## src/rtl/nim_dac_sequencer.sv

```systemverilog
// NIM+ threshold DAC sequencer.
// On start, snapshots all channel thresholds and shifts N_CH data frames
// followed by one update-control frame out of a 3-wire serial DAC port.
//
// Handshake: start is a single-cycle request honoured only in IDLE; busy is
// high while frames are in flight (SETUP/SHIFT/GAP); done pulses for exactly
// one cycle when all N_CH+1 frames are out. Aborted transactions never pulse done.
module nim_dac_sequencer #(
  parameter int          N_CH        = 8,
  parameter int          CLK_DIV     = 4,
  parameter int          GAP_CYCLES  = 4,
  parameter logic [15:0] UPDATE_WORD = 16'hA000
) (
  input  logic               clk,
  input  logic               reset,
  input  logic [N_CH*12-1:0] thresholds,
  input  logic               start,
  output logic               busy,
  output logic               done,
  output logic               DAC_SER_CLK,
  output logic               DAC_NSYNC,
  output logic               DAC_DIN,
  output logic [7:0]         frame_cnt,
  output logic [2:0]         dbg_state_o
);

  typedef enum logic [2:0] {
    ST_IDLE  = 3'd0,
    ST_SETUP = 3'd1,
    ST_SHIFT = 3'd2,
    ST_GAP   = 3'd3,
    ST_DONE  = 3'd4
  } state_t;

  state_t             state_q, state_d;
  logic [N_CH*12-1:0] snap_q, snap_d;
  logic [7:0]         frame_cnt_q, frame_cnt_d;
  logic [7:0]         div_q, div_d;     // half-period / setup / gap counter
  logic [3:0]         bit_q, bit_d;     // index of bit currently on DIN
  logic               phase_q, phase_d; // 0: SER_CLK high half, 1: low half

  logic [11:0] ch_code;
  logic [15:0] frame_word;
  logic        div_last;
  logic        gap_last;

  // State and datapath registers with synchronous reset.
  always_ff @(posedge clk) begin
    if (reset) begin
      state_q     <= ST_IDLE;
      snap_q      <= '0;
      frame_cnt_q <= '0;
      div_q       <= '0;
      bit_q       <= '0;
      phase_q     <= 1'b0;
    end else begin
      state_q     <= state_d;
      snap_q      <= snap_d;
      frame_cnt_q <= frame_cnt_d;
      div_q       <= div_d;
      bit_q       <= bit_d;
      phase_q     <= phase_d;
    end
  end

  // Build the 16-bit word for the frame currently being sent.
  always_comb begin
    ch_code = '0;
    for (int k = 0; k < N_CH; k++) begin
      if (frame_cnt_q == 8'(k)) ch_code = snap_q[12*k +: 12];
    end
    if (int'(frame_cnt_q) < N_CH) frame_word = {1'b0, frame_cnt_q[2:0], ch_code};
    else                          frame_word = UPDATE_WORD;
  end

  assign div_last = (div_q == 8'(CLK_DIV - 1));
  assign gap_last = (div_q == 8'(GAP_CYCLES - 1));

  // Next-state logic: frame timing and sequencing.
  always_comb begin
    state_d     = state_q;
    snap_d      = snap_q;
    frame_cnt_d = frame_cnt_q;
    div_d       = div_q;
    bit_d       = bit_q;
    phase_d     = phase_q;
    unique case (state_q)
      ST_IDLE: begin
        if (start) begin
          state_d     = ST_SETUP;
          snap_d      = thresholds;
          frame_cnt_d = '0;
          div_d       = '0;
        end
      end
      ST_SETUP: begin
        if (div_last) begin
          state_d = ST_SHIFT;
          div_d   = '0;
          bit_d   = 4'd15;
          phase_d = 1'b0;
        end else begin
          div_d = div_q + 8'd1;
        end
      end
      ST_SHIFT: begin
        if (div_last) begin
          div_d = '0;
          if (!phase_q) begin
            phase_d = 1'b1;
          end else if (bit_q == 4'd0) begin
            state_d     = ST_GAP;
            phase_d     = 1'b0;
            frame_cnt_d = frame_cnt_q + 8'd1;
          end else begin
            bit_d   = bit_q - 4'd1;
            phase_d = 1'b0;
          end
        end else begin
          div_d = div_q + 8'd1;
        end
      end
      ST_GAP: begin
        if (gap_last) begin
          div_d = '0;
          if (int'(frame_cnt_q) < N_CH + 1) state_d = ST_SETUP;
          else                              state_d = ST_DONE;
        end else begin
          div_d = div_q + 8'd1;
        end
      end
      ST_DONE: begin
        state_d = ST_IDLE;
      end
      default: begin
        state_d = ST_IDLE;
      end
    endcase
  end

  // Moore outputs decoded from registered state only.
  always_comb begin
    busy        = (state_q == ST_SETUP) || (state_q == ST_SHIFT) || (state_q == ST_GAP);
    done        = (state_q == ST_DONE);
    DAC_NSYNC   = !((state_q == ST_SETUP) || (state_q == ST_SHIFT));
    DAC_SER_CLK = !((state_q == ST_SHIFT) && phase_q);
    DAC_DIN     = 1'b0;
    if (state_q == ST_SETUP)      DAC_DIN = frame_word[15];
    else if (state_q == ST_SHIFT) DAC_DIN = frame_word[bit_q];
  end

  assign frame_cnt   = frame_cnt_q;
  assign dbg_state_o = state_q;

endmodule

```

## config.mk

```make
export PLATFORM = ihp-sg13g2
export DESIGN_NAME = nim_dac_sequencer
export DESIGN_NICKNAME = d
export VERILOG_FILES = /design/src/rtl/nim_dac_sequencer.sv
export SDC_FILE = /design/constraint.sdc
export NUM_CORES = 1
export LEC_CHECK = 0
export BUFFER_PORTS_ARGS = -buffer_cell sg13g2_buf_4
export CAP_MARGIN = 20
export CORE_MARGIN = 20
export CORE_UTILIZATION = 51
export DETAILED_ROUTE_END_ITERATION = 10
export PLACE_DENSITY = 0.86
export SYNTH_ARGS = -nofsm -noshare
export SYNTH_HDL_FRONTEND = slang
export SYNTH_SLANG_ARGS = --single-unit
```

## constraint.sdc

```tcl
create_clock -name clk -period 1.55 [get_ports clk]
set_input_delay 0.3875 -clock clk [delete_from_list [all_inputs] [get_ports clk]]
set_output_delay 0.3875 -clock clk [all_outputs]
set_load 0.005 [all_outputs]
```

==> impl_metrics.env, run 1 <==
export IMPL_whs_ps=194
export IMPL_tightest_slew_ps=259
export IMPL_nFillCells=906
export IMPL_post_synth_top_count_cell="nand2_1"
export IMPL_status="finished, violations left"
export IMPL_drive_gt1_share_pct=20.5
export IMPL_p_leak_uw=0.498
export IMPL_vdd_drop_max_v=0.0109
export IMPL_rows=39
export IMPL_antenna_found_initial=0
export IMPL_violations="fanout limit, setup timing"
export IMPL_finalSetupTns_ps=-567
export IMPL_insertion_delay_ps=370
export IMPL_postSynthCellCount=734
export IMPL_postSynthAreaPerCell_sq_um=15.7
export IMPL_tap_cells=0
export IMPL_power_density_nw_per_um2=575
export IMPL_final_antenna_net_count=0
export IMPL_drc=0
export IMPL_drv_fanout=1
export IMPL_cts_buffers=49
export IMPL_clk_path_buf_depth=3
export IMPL_initial_core_util_pct=52.1
export IMPL_placed_cell_area_sq_um=14700
export IMPL_min_period_ps=2120
export IMPL_wl_per_cell_microns=26.4
export IMPL_portBuffers=114
export IMPL_grt_pass1_vias=6411
export IMPL_finClkSkew_ps=13.1
export IMPL_synthTopCellsByArea="dfrbpq_1 (51%), nand2_1 (13%), a21oi_1 (9.2%), mux2_1 (3.8%), buf_1 (3.5%)"
export IMPL_cts_root_buf="buf_8"
export IMPL_power_uw=9400
export IMPL_setup_viol=1
export IMPL_synth_seq_cells=120
export IMPL_slew_violations=0
export IMPL_finalWirelength_microns=28900
export IMPL_pin_count=115
export IMPL_layout_nets=1188
export IMPL_clk_pin_slew_ps=20
export IMPL_yosysTopAreaCell="dfrbpq_1"
export IMPL_ys_flop_type="dfrbpq_1"
export IMPL_drt_iter0_drc=396
export IMPL_overflow=0
export IMPL_cp_end_kind="output pin"
export IMPL_pre_cts_slack_ps=-209
export IMPL_dr_total_vias=6398
export IMPL_final_area_sq_um=16400
export IMPL_crit_arrival_ps=1730
export IMPL_cts_sinks=120
export IMPL_place_congestion=0.563
export IMPL_post_route_period_util_pct=137
export IMPL_yosysTopAreaCellShare_pct=50.9
export IMPL_dr_pass1_iters=4
export IMPL_htreeDepth=5
export IMPL_grt_max_degree=17
export IMPL_hpwlAfterDp_microns=21800
export IMPL_num_antenna_cells=0
export IMPL_path_class="reg2out"
export IMPL_cts_hold_fix_buffers=0
export IMPL_syn_to_final_growth_pct=41.8
export IMPL_dieArea_sq_um=36300
export IMPL_rsz0062_at_grt="true"
export IMPL_grtUsageTotal_pct=10.8
export IMPL_fmax_mhz=472
export IMPL_ys_types=30
export IMPL_grt_pass1_wl_microns=44800
export IMPL_cts_tree="done"
export IMPL_core_sq_um=22100
export IMPL_crit_path_start_kind="flop"
export IMPL_synth_common_cells="nand2_1 (209), dfrbpq_1 (120), a21oi_1 (117), buf_1 (55), nor2_1 (36)"
export IMPL_ys_warn_count=1
export IMPL_synth_seq_area_share_pct=50.9
export IMPL_synth_area_sq_um=11500
export IMPL_hold_class="in2reg"
export IMPL_viasPerCell=5.84
export IMPL_cp_max_fo=8
export IMPL_die_h_microns=190
export IMPL_worst_slack_ps=-567
export IMPL_finalHoldViolations=0
export IMPL_die_w_microns=190
export IMPL_relSlewSlack_pct=89.7
export IMPL_required_ps=1160
export IMPL_drv_cap=0
[cell usage in the layout, fill, tap and decap left out, types with 3 or more instances in the layout]
cell type / netlist / final
a21o_1: 3 / 3
a21oi_1: 117 / 116
a221oi_1: 7 / 7
a22oi_1: 16 / 16
and2_1: 16 / 15
and3_1: 3 / 3
buf_1: 55 / 93
buf_16: 1 / 16
buf_2: 7 / 23
buf_4: 0 / 126
buf_8: 0 / 39
dfrbpq_1: 120 / 114
dfrbpq_2: 0 / 6
inv_1: 10 / 18
mux2_1: 24 / 24
mux4_1: 7 / 7
nand2_1: 209 / 209
nand2b_1: 9 / 9
nand3_1: 20 / 20
nand3b_1: 3 / 3
nand4_1: 8 / 8
nor2_1: 36 / 32
nor2_2: 1 / 5
nor2b_1: 11 / 9
nor3_1: 11 / 9
nor4_2: 2 / 3
o21ai_1: 22 / 22
tiehi: 1 / 120
xnor2_1: 4 / 4
xor2_1: 7 / 7
[per-layer routing]
metal | GRT usage, % | wire length [microns] | vias to the layer above | share of wire, %
Metal5 | 0 | 0 | - | 0
Metal4 | 0.866 | 2160 | 0 | 7.5
Metal3 | 15.5 | 11600 | 307 | 40
Metal2 | 28.8 | 15200 | 2908 | 53
Metal1 | - | - | 3183 | -
[critical path, stage by stage, from the launching register on]
cell and delay [ps]:
dfrbpq_1 290, buf_8 140, buf_1 150, nand2_1 80
a21oi_1 90, a21oi_1 90, a21oi_1 120, and3_1 140
a22oi_1 60, o21ai_1 80, buf_4 140
[state kept, by name, indices dropped and copies added (netlist names)]
name,cells
snap_q,96
bit_q,4
dbg_state_o,3
div_q,8
frame_cnt,8
phase_q,1
[per-stage QoR]
stage | utilization, % | instances
floorplan | - | 853
global placement | 66.2 | 1031
detailed placement | 66.2 | 1031
CTS | 73.4 | 1090
global route | 73.9 | 1095
finish | 73.9 | 1095
[layout make-up]
| cell class | instances | area (sq um) | area share, % |
|---|---|---|---|
| inverter | 10 | 54.4 | 0.333 |
| clock inverter | 8 | 43.5 | 0.266 |
| sequential | 120 | 5890 | 36.0 |
| tie | 120 | 871 | 5.32 |
| multi-input combinational | 540 | 5150 | 31.5 |
| clock buffer | 49 | 1500 | 9.19 |
| timing repair buffer | 248 | 2850 | 17.4 |
[path summary, 6_finish.rpt]
check	from	to	slack, ps	depth (start not counted)
setup / recovery	frame_cnt[2]	DAC_DIN	-570	10
hold / removal	thresholds[74]	snap_q[74]	190	3
setup reg to reg	bit_q[1]	frame_cnt[7]	50	7
hold reg to reg	snap_q[21]	snap_q[21]	300	2
[power breakdown]
| group | internal, uW | total, uW | switching (uW) |
|---|---|---|---|
| Combinational | 302 | 633 | 330 |
| Clock | 3070 | 4290 | 1220 |
| Sequential | 4410 | 4480 | 77.5 |
| Total | 7780 | 9400 | 1630 |
[cell families after synthesis]
logic type | synth area share [%]
buffers and inverters | 4.87
DFF | 50.9
xor gates and xnor gates | 1.38
muxes | 6.08
and+or+nand+nor | 23.0
other | 0.0629
AOI/OAI and AO/OA | 13.6
[timing repair]
action | in CTS | in global routing
endpoints found under the hold margin | 0 | 0
pin swaps | 2 | 9
gates resized for setup | 11 | 18
endpoints found under the setup margin | 2 | 15
setup buffers | 2 | 5
Power figures use the tool's default switching activity.
==> run 2: changes to the inputs <==
- MAX_ROUTING_LAYER: not set -> Metal4
==> impl_metrics.env, run 2 (synthesis results as in run 1) <==
export IMPL_power_density_nw_per_um2=575
export IMPL_cts_hold_fix_buffers=0
export IMPL_slew_violations=0
export IMPL_rows=39
export IMPL_dr_pass1_iters=4
export IMPL_initial_core_util_pct=52.1
export IMPL_core_sq_um=22100
export IMPL_die_h_microns=190
export IMPL_fmax_mhz=474
export IMPL_grtUsageTotal_pct=15.1
export IMPL_worstPathCellList="buf_8 > buf_1 > nand2_1 > a21oi_1 > a21oi_1 > a21oi_1 > and3_1 > a22oi_1 > o21ai_1 > buf_4"
export IMPL_portBuffers=114
export IMPL_clk_path_buf_depth=3
export IMPL_pre_cts_slack_ps=-209
export IMPL_cp_depth=10
export IMPL_final_area_sq_um=16400
export IMPL_worstHoldStart="thresholds[91]"
export IMPL_cp_common_cell="a21oi_1"
export IMPL_layout_commonest_cell="nand2_1"
export IMPL_power_uw=9410
export IMPL_cts_root_buf="buf_8"
export IMPL_setup_viol=1
export IMPL_drive_gt1_share_pct=20.5
export IMPL_largest_register="snap_q"
export IMPL_die_w_microns=190
export IMPL_crit_family="compound AO/OA/AOI/OAI gates"
export IMPL_r2r_end="frame_cnt[7]"
export IMPL_viasPerCell=5.84
export IMPL_tightest_slew_ps=238
export IMPL_final_cell_mix="nand2_1 (209), buf_4 (126), tiehi (120)"
export IMPL_post_route_period_util_pct=136
export IMPL_rsz0062_at_grt="true"
export IMPL_hold_class="in2reg"
export IMPL_hpwlAfterDp_microns=21800
export IMPL_cts_tree="done"
export IMPL_min_period_ps=2110
export IMPL_grt_max_degree=17
export IMPL_place_congestion=0.703
export IMPL_reg2reg_setup_slack_ps=100
export IMPL_crit_buf_inv=3
export IMPL_cp_max_fo=8
export IMPL_cts_buffers=49
export IMPL_wl_per_cell_microns=26.4
export IMPL_crit_path_start_kind="flop"
export IMPL_max_stage_delay_ps=290
export IMPL_drt_iter0_drc=432
export IMPL_worst_slack_ps=-558
export IMPL_dieArea_sq_um=36300
export IMPL_required_ps=1160
export IMPL_dr_total_vias=6392
export IMPL_syn_to_final_growth_pct=41.8
export IMPL_overflow=0
export IMPL_vdd_drop_max_v=0.0108
export IMPL_hold_depth=3
export IMPL_finClkSkew_ps=7.41
export IMPL_grt_pass1_vias=6438
export IMPL_p_leak_uw=0.498
export IMPL_crit_reg2reg_launch="div_q[5]"
export IMPL_relSlewSlack_pct=90.5
export IMPL_finalHoldViolations=0
export IMPL_drc=0
export IMPL_grt_pass1_wl_microns=44900
export IMPL_cts_sinks=120
export IMPL_final_antenna_net_count=0
export IMPL_status="finished, violations left"
export IMPL_num_antenna_cells=0
export IMPL_tap_cells=0
export IMPL_largest_reg_flops=96
export IMPL_clk_pin_slew_ps=20
export IMPL_crit_arrival_ps=1720
export IMPL_htreeDepth=5
export IMPL_placed_cell_area_sq_um=14700
export IMPL_drv_cap=0
export IMPL_drv_fanout=1
export IMPL_hold_end="snap_q[91]"
export IMPL_path_class="reg2out"
export IMPL_ff2ff_path_depth=7
export IMPL_layout_nets=1188
export IMPL_insertion_delay_ps=370
export IMPL_pin_count=115
export IMPL_violations="fanout limit, setup timing"
export IMPL_slowest_stage="dfrbpq_1"
export IMPL_antenna_found_initial=0
export IMPL_cp_end_kind="output pin"
export IMPL_finalWirelength_microns=28900
==> run 2: per-stage QoR <==
| stage | setup TNS, ps | hold WS, ps | std cells | utilization (%) |
|---|---|---|---|---|
| detailed placement | -209 | 288 | 1031 | 66.2 |
| global placement | -162 | 283 | 1031 | 66.2 |
| CTS | -543 | 171 | 1090 | 73.4 |
| finish | -558 | 193 | 1095 | 73.9 |
| floorplan | 0 | 276 | 853 | - |
| global route | -812 | 161 | 1095 | 73.9 |
==> run 2: layout make-up <==
cell class	count	area (sq um)
sequential	120	5890
fill	906	5780
multi-input combinational	540	5150
timing repair buffer	248	2850
clock buffer	49	1500
tie	120	871
inverter	10	54.4
clock inverter	8	43.5
==> run 2: per-layer routing <==
layer	vias up	GRT usage [%]	routed length (microns)
Metal1	3181	-	-
Metal2	2926	28.9	15100
Metal4	0	0.866	2170
Metal3	285	15.4	11600
Metal5	-	-	0
==> run 2: where the power goes <==
part | internal [uW] | switching (uW)
clock network | 3070 | 1230
registers | 4410 | 78.9
logic | 302 | 329
==> run 2: worst max-delay path by stage <==
stage                       startpoint  endpoint  slack, ps
after global routing      frame_cnt[7]   DAC_DIN       -670
final                     frame_cnt[2]   DAC_DIN       -560
after global placement    frame_cnt[1]   DAC_DIN       -160
after CTS                 frame_cnt[7]   DAC_DIN       -540
after floorplan           frame_cnt[1]   DAC_DIN         10
after detailed placement  frame_cnt[1]   DAC_DIN       -210
==> run 2: tightest hold or removal path, cell delays in order <==
cell	delay (ps)
buf_4	60
nand2_1	30
a21oi_1	40
==> run 2: what timing repair did <==
item	4_1_cts	5_1_grt
setup endpoints to repair	2	15
setup buffers	2	5
gates resized for setup	11	18
pin swaps	2	9
==> run 3: changes to the inputs <==
- CORE_ASPECT_RATIO: not set -> 2
==> impl_metrics.env, run 3 (synthesis results as in run 1) <==
export IMPL_hold_class="in2reg"
export IMPL_clk_path_buf_depth=3
export IMPL_cp_max_fo=6
export IMPL_initial_core_util_pct=52.3
export IMPL_cts_tree="done"
export IMPL_layout_nets=1195
export IMPL_viasPerCell=5.83
export IMPL_power_uw=9400
export IMPL_final_antenna_net_count=0
export IMPL_syn_to_final_growth_pct=42.3
export IMPL_nFillCells=896
export IMPL_finalHoldViolations=0
export IMPL_violations="fanout limit, setup timing"
export IMPL_pin_count=115
export IMPL_worst_slack_ps=-593
export IMPL_insertion_delay_ps=360
export IMPL_die_w_microns=146
export IMPL_min_period_ps=2140
export IMPL_wl_per_cell_microns=26.5
export IMPL_core_sq_um=22100
export IMPL_largest_register="snap_q"
export IMPL_grtUsageTotal_pct=15.1
export IMPL_cp_common_cell="o21ai_1"
export IMPL_drt_iter0_drc=465
export IMPL_largest_reg_flops=96
export IMPL_drv_fanout=1
export IMPL_tap_cells=0
export IMPL_status="finished, violations left"
export IMPL_place_congestion=0.670
export IMPL_drv_cap=0
export IMPL_dp_cells=1034
export IMPL_dr_pass1_iters=4
export IMPL_worstPathCellList="buf_2 > nor2b_1 > a22oi_1 > o21ai_1 > nor3_1 > o21ai_1 > nand3_1 > o21ai_1 > buf_4"
export IMPL_crit_arrival_ps=1760
export IMPL_grt_max_degree=17
export IMPL_die_h_microns=253
export IMPL_hpwlAfterDp_microns=22400
export IMPL_max_stage_delay_ps=220
export IMPL_finalWirelength_microns=29200
export IMPL_dieArea_sq_um=37000
export IMPL_post_route_period_util_pct=138
export IMPL_crit_path_start_kind="flop"
export IMPL_drive_gt1_share_pct=20.5
export IMPL_vdd_drop_max_v=0.0128
export IMPL_clk_pin_slew_ps=20
export IMPL_finClkSkew_ps=8.21
export IMPL_portBuffers=114
export IMPL_grt_pass1_wl_microns=44900
export IMPL_cts_sinks=120
export IMPL_drc=0
export IMPL_rsz0062_at_grt="true"
export IMPL_p_leak_uw=0.494
export IMPL_final_cell_mix="nand2_1 (209), tiehi (120), buf_4 (118)"
export IMPL_required_ps=1160
export IMPL_rows=55
export IMPL_overflow=0
export IMPL_num_antenna_cells=0
export IMPL_path_class="reg2out"
export IMPL_power_density_nw_per_um2=573
export IMPL_tightest_slew_ps=207
export IMPL_layout_commonest_cell="nand2_1"
export IMPL_cts_root_buf="buf_8"
export IMPL_fmax_mhz=467
export IMPL_cts_buffers=49
export IMPL_antenna_found_initial=0
export IMPL_slew_violations=0
export IMPL_dr_total_vias=6428
export IMPL_finalSetupTns_ps=-593
export IMPL_relSlewSlack_pct=91.7
export IMPL_setup_viol=1
export IMPL_cts_hold_fix_buffers=0
export IMPL_slowest_stage="dfrbpq_1"
export IMPL_grt_pass1_vias=6473
export IMPL_layoutNonFillerInstCount=1102
export IMPL_htreeDepth=5
export IMPL_cp_end_kind="output pin"
==> run 3: changes by cell type in the layout (fill, tap and decap cells not counted), moves of 3 or more <==
| cell | delta |
|---|---|
| nor3_2 | +3 |
| buf_1 | +11 |
| buf_4 | -8 |
| nor3_1 | -3 |
==> run 3: path summary, 6_finish.rpt <==
kind                 startpoint            to  slack, ps  depth (start not counted)
setup / recovery   frame_cnt[2]       DAC_DIN       -590                          9
hold reg to reg       snap_q[1]     snap_q[1]        300                          2
setup reg to reg       bit_q[1]  frame_cnt[6]         30                          8
hold / removal    thresholds[1]     snap_q[1]        190                          3
==> run 3: timing repair <==
item / CTS / global route
gates resized for setup: 22 / 12
setup endpoints to repair: 4 / 7
pin swaps: 6 / 12
setup buffers: 2 / 9
==> run 3: metal layers <==
layer	routed length, microns	vias up	GRT usage [%]
Metal5	0	-	-
Metal4	3450	0	2.54
Metal3	10300	385	13.8
Metal2	15500	2829	29.5
Metal1	-	3214	-
==> run 3: final cells by class <==
cell class	count	area (sq um)	share of cell area, %
Timing Repair Buffer	255	2880	17.6
Multi-Input combinational cell	540	5170	31.5
Clock inverter	8	43.5	0.265
Clock buffer	49	1500	9.16
Inverter	10	56.2	0.343
Tie cell	120	871	5.30
Sequential cell	120	5890	35.9
==> run 3: power by group <==
group / switching (uW) / internal, uW
Sequential: 81.0 / 4410
Clock: 1220 / 3070
Combinational: 322 / 301
Total: 1630 / 7770
==> run 3: per-stage QoR <==
step	setup WS [ps]	hold WS (ps)	instance area, sq um	utilization [%]
floorplan	11.0	276	12400	-
global placement	-143	285	14700	66.5
finish	-593	190	16400	74.5
global route	-672	162	16400	74.5
detailed placement	-237	292	14700	66.5
CTS	-575	165	16300	74.0
==> run 3: worst max-delay path, delay by kind of cell, from the launching register on <==
kind,cells,cell delay [ps]
AO/OA/AOI/OAI,4,560
buffers and inverters,2,280
flip-flops,1,220
AND/OR/NAND/NOR,3,330
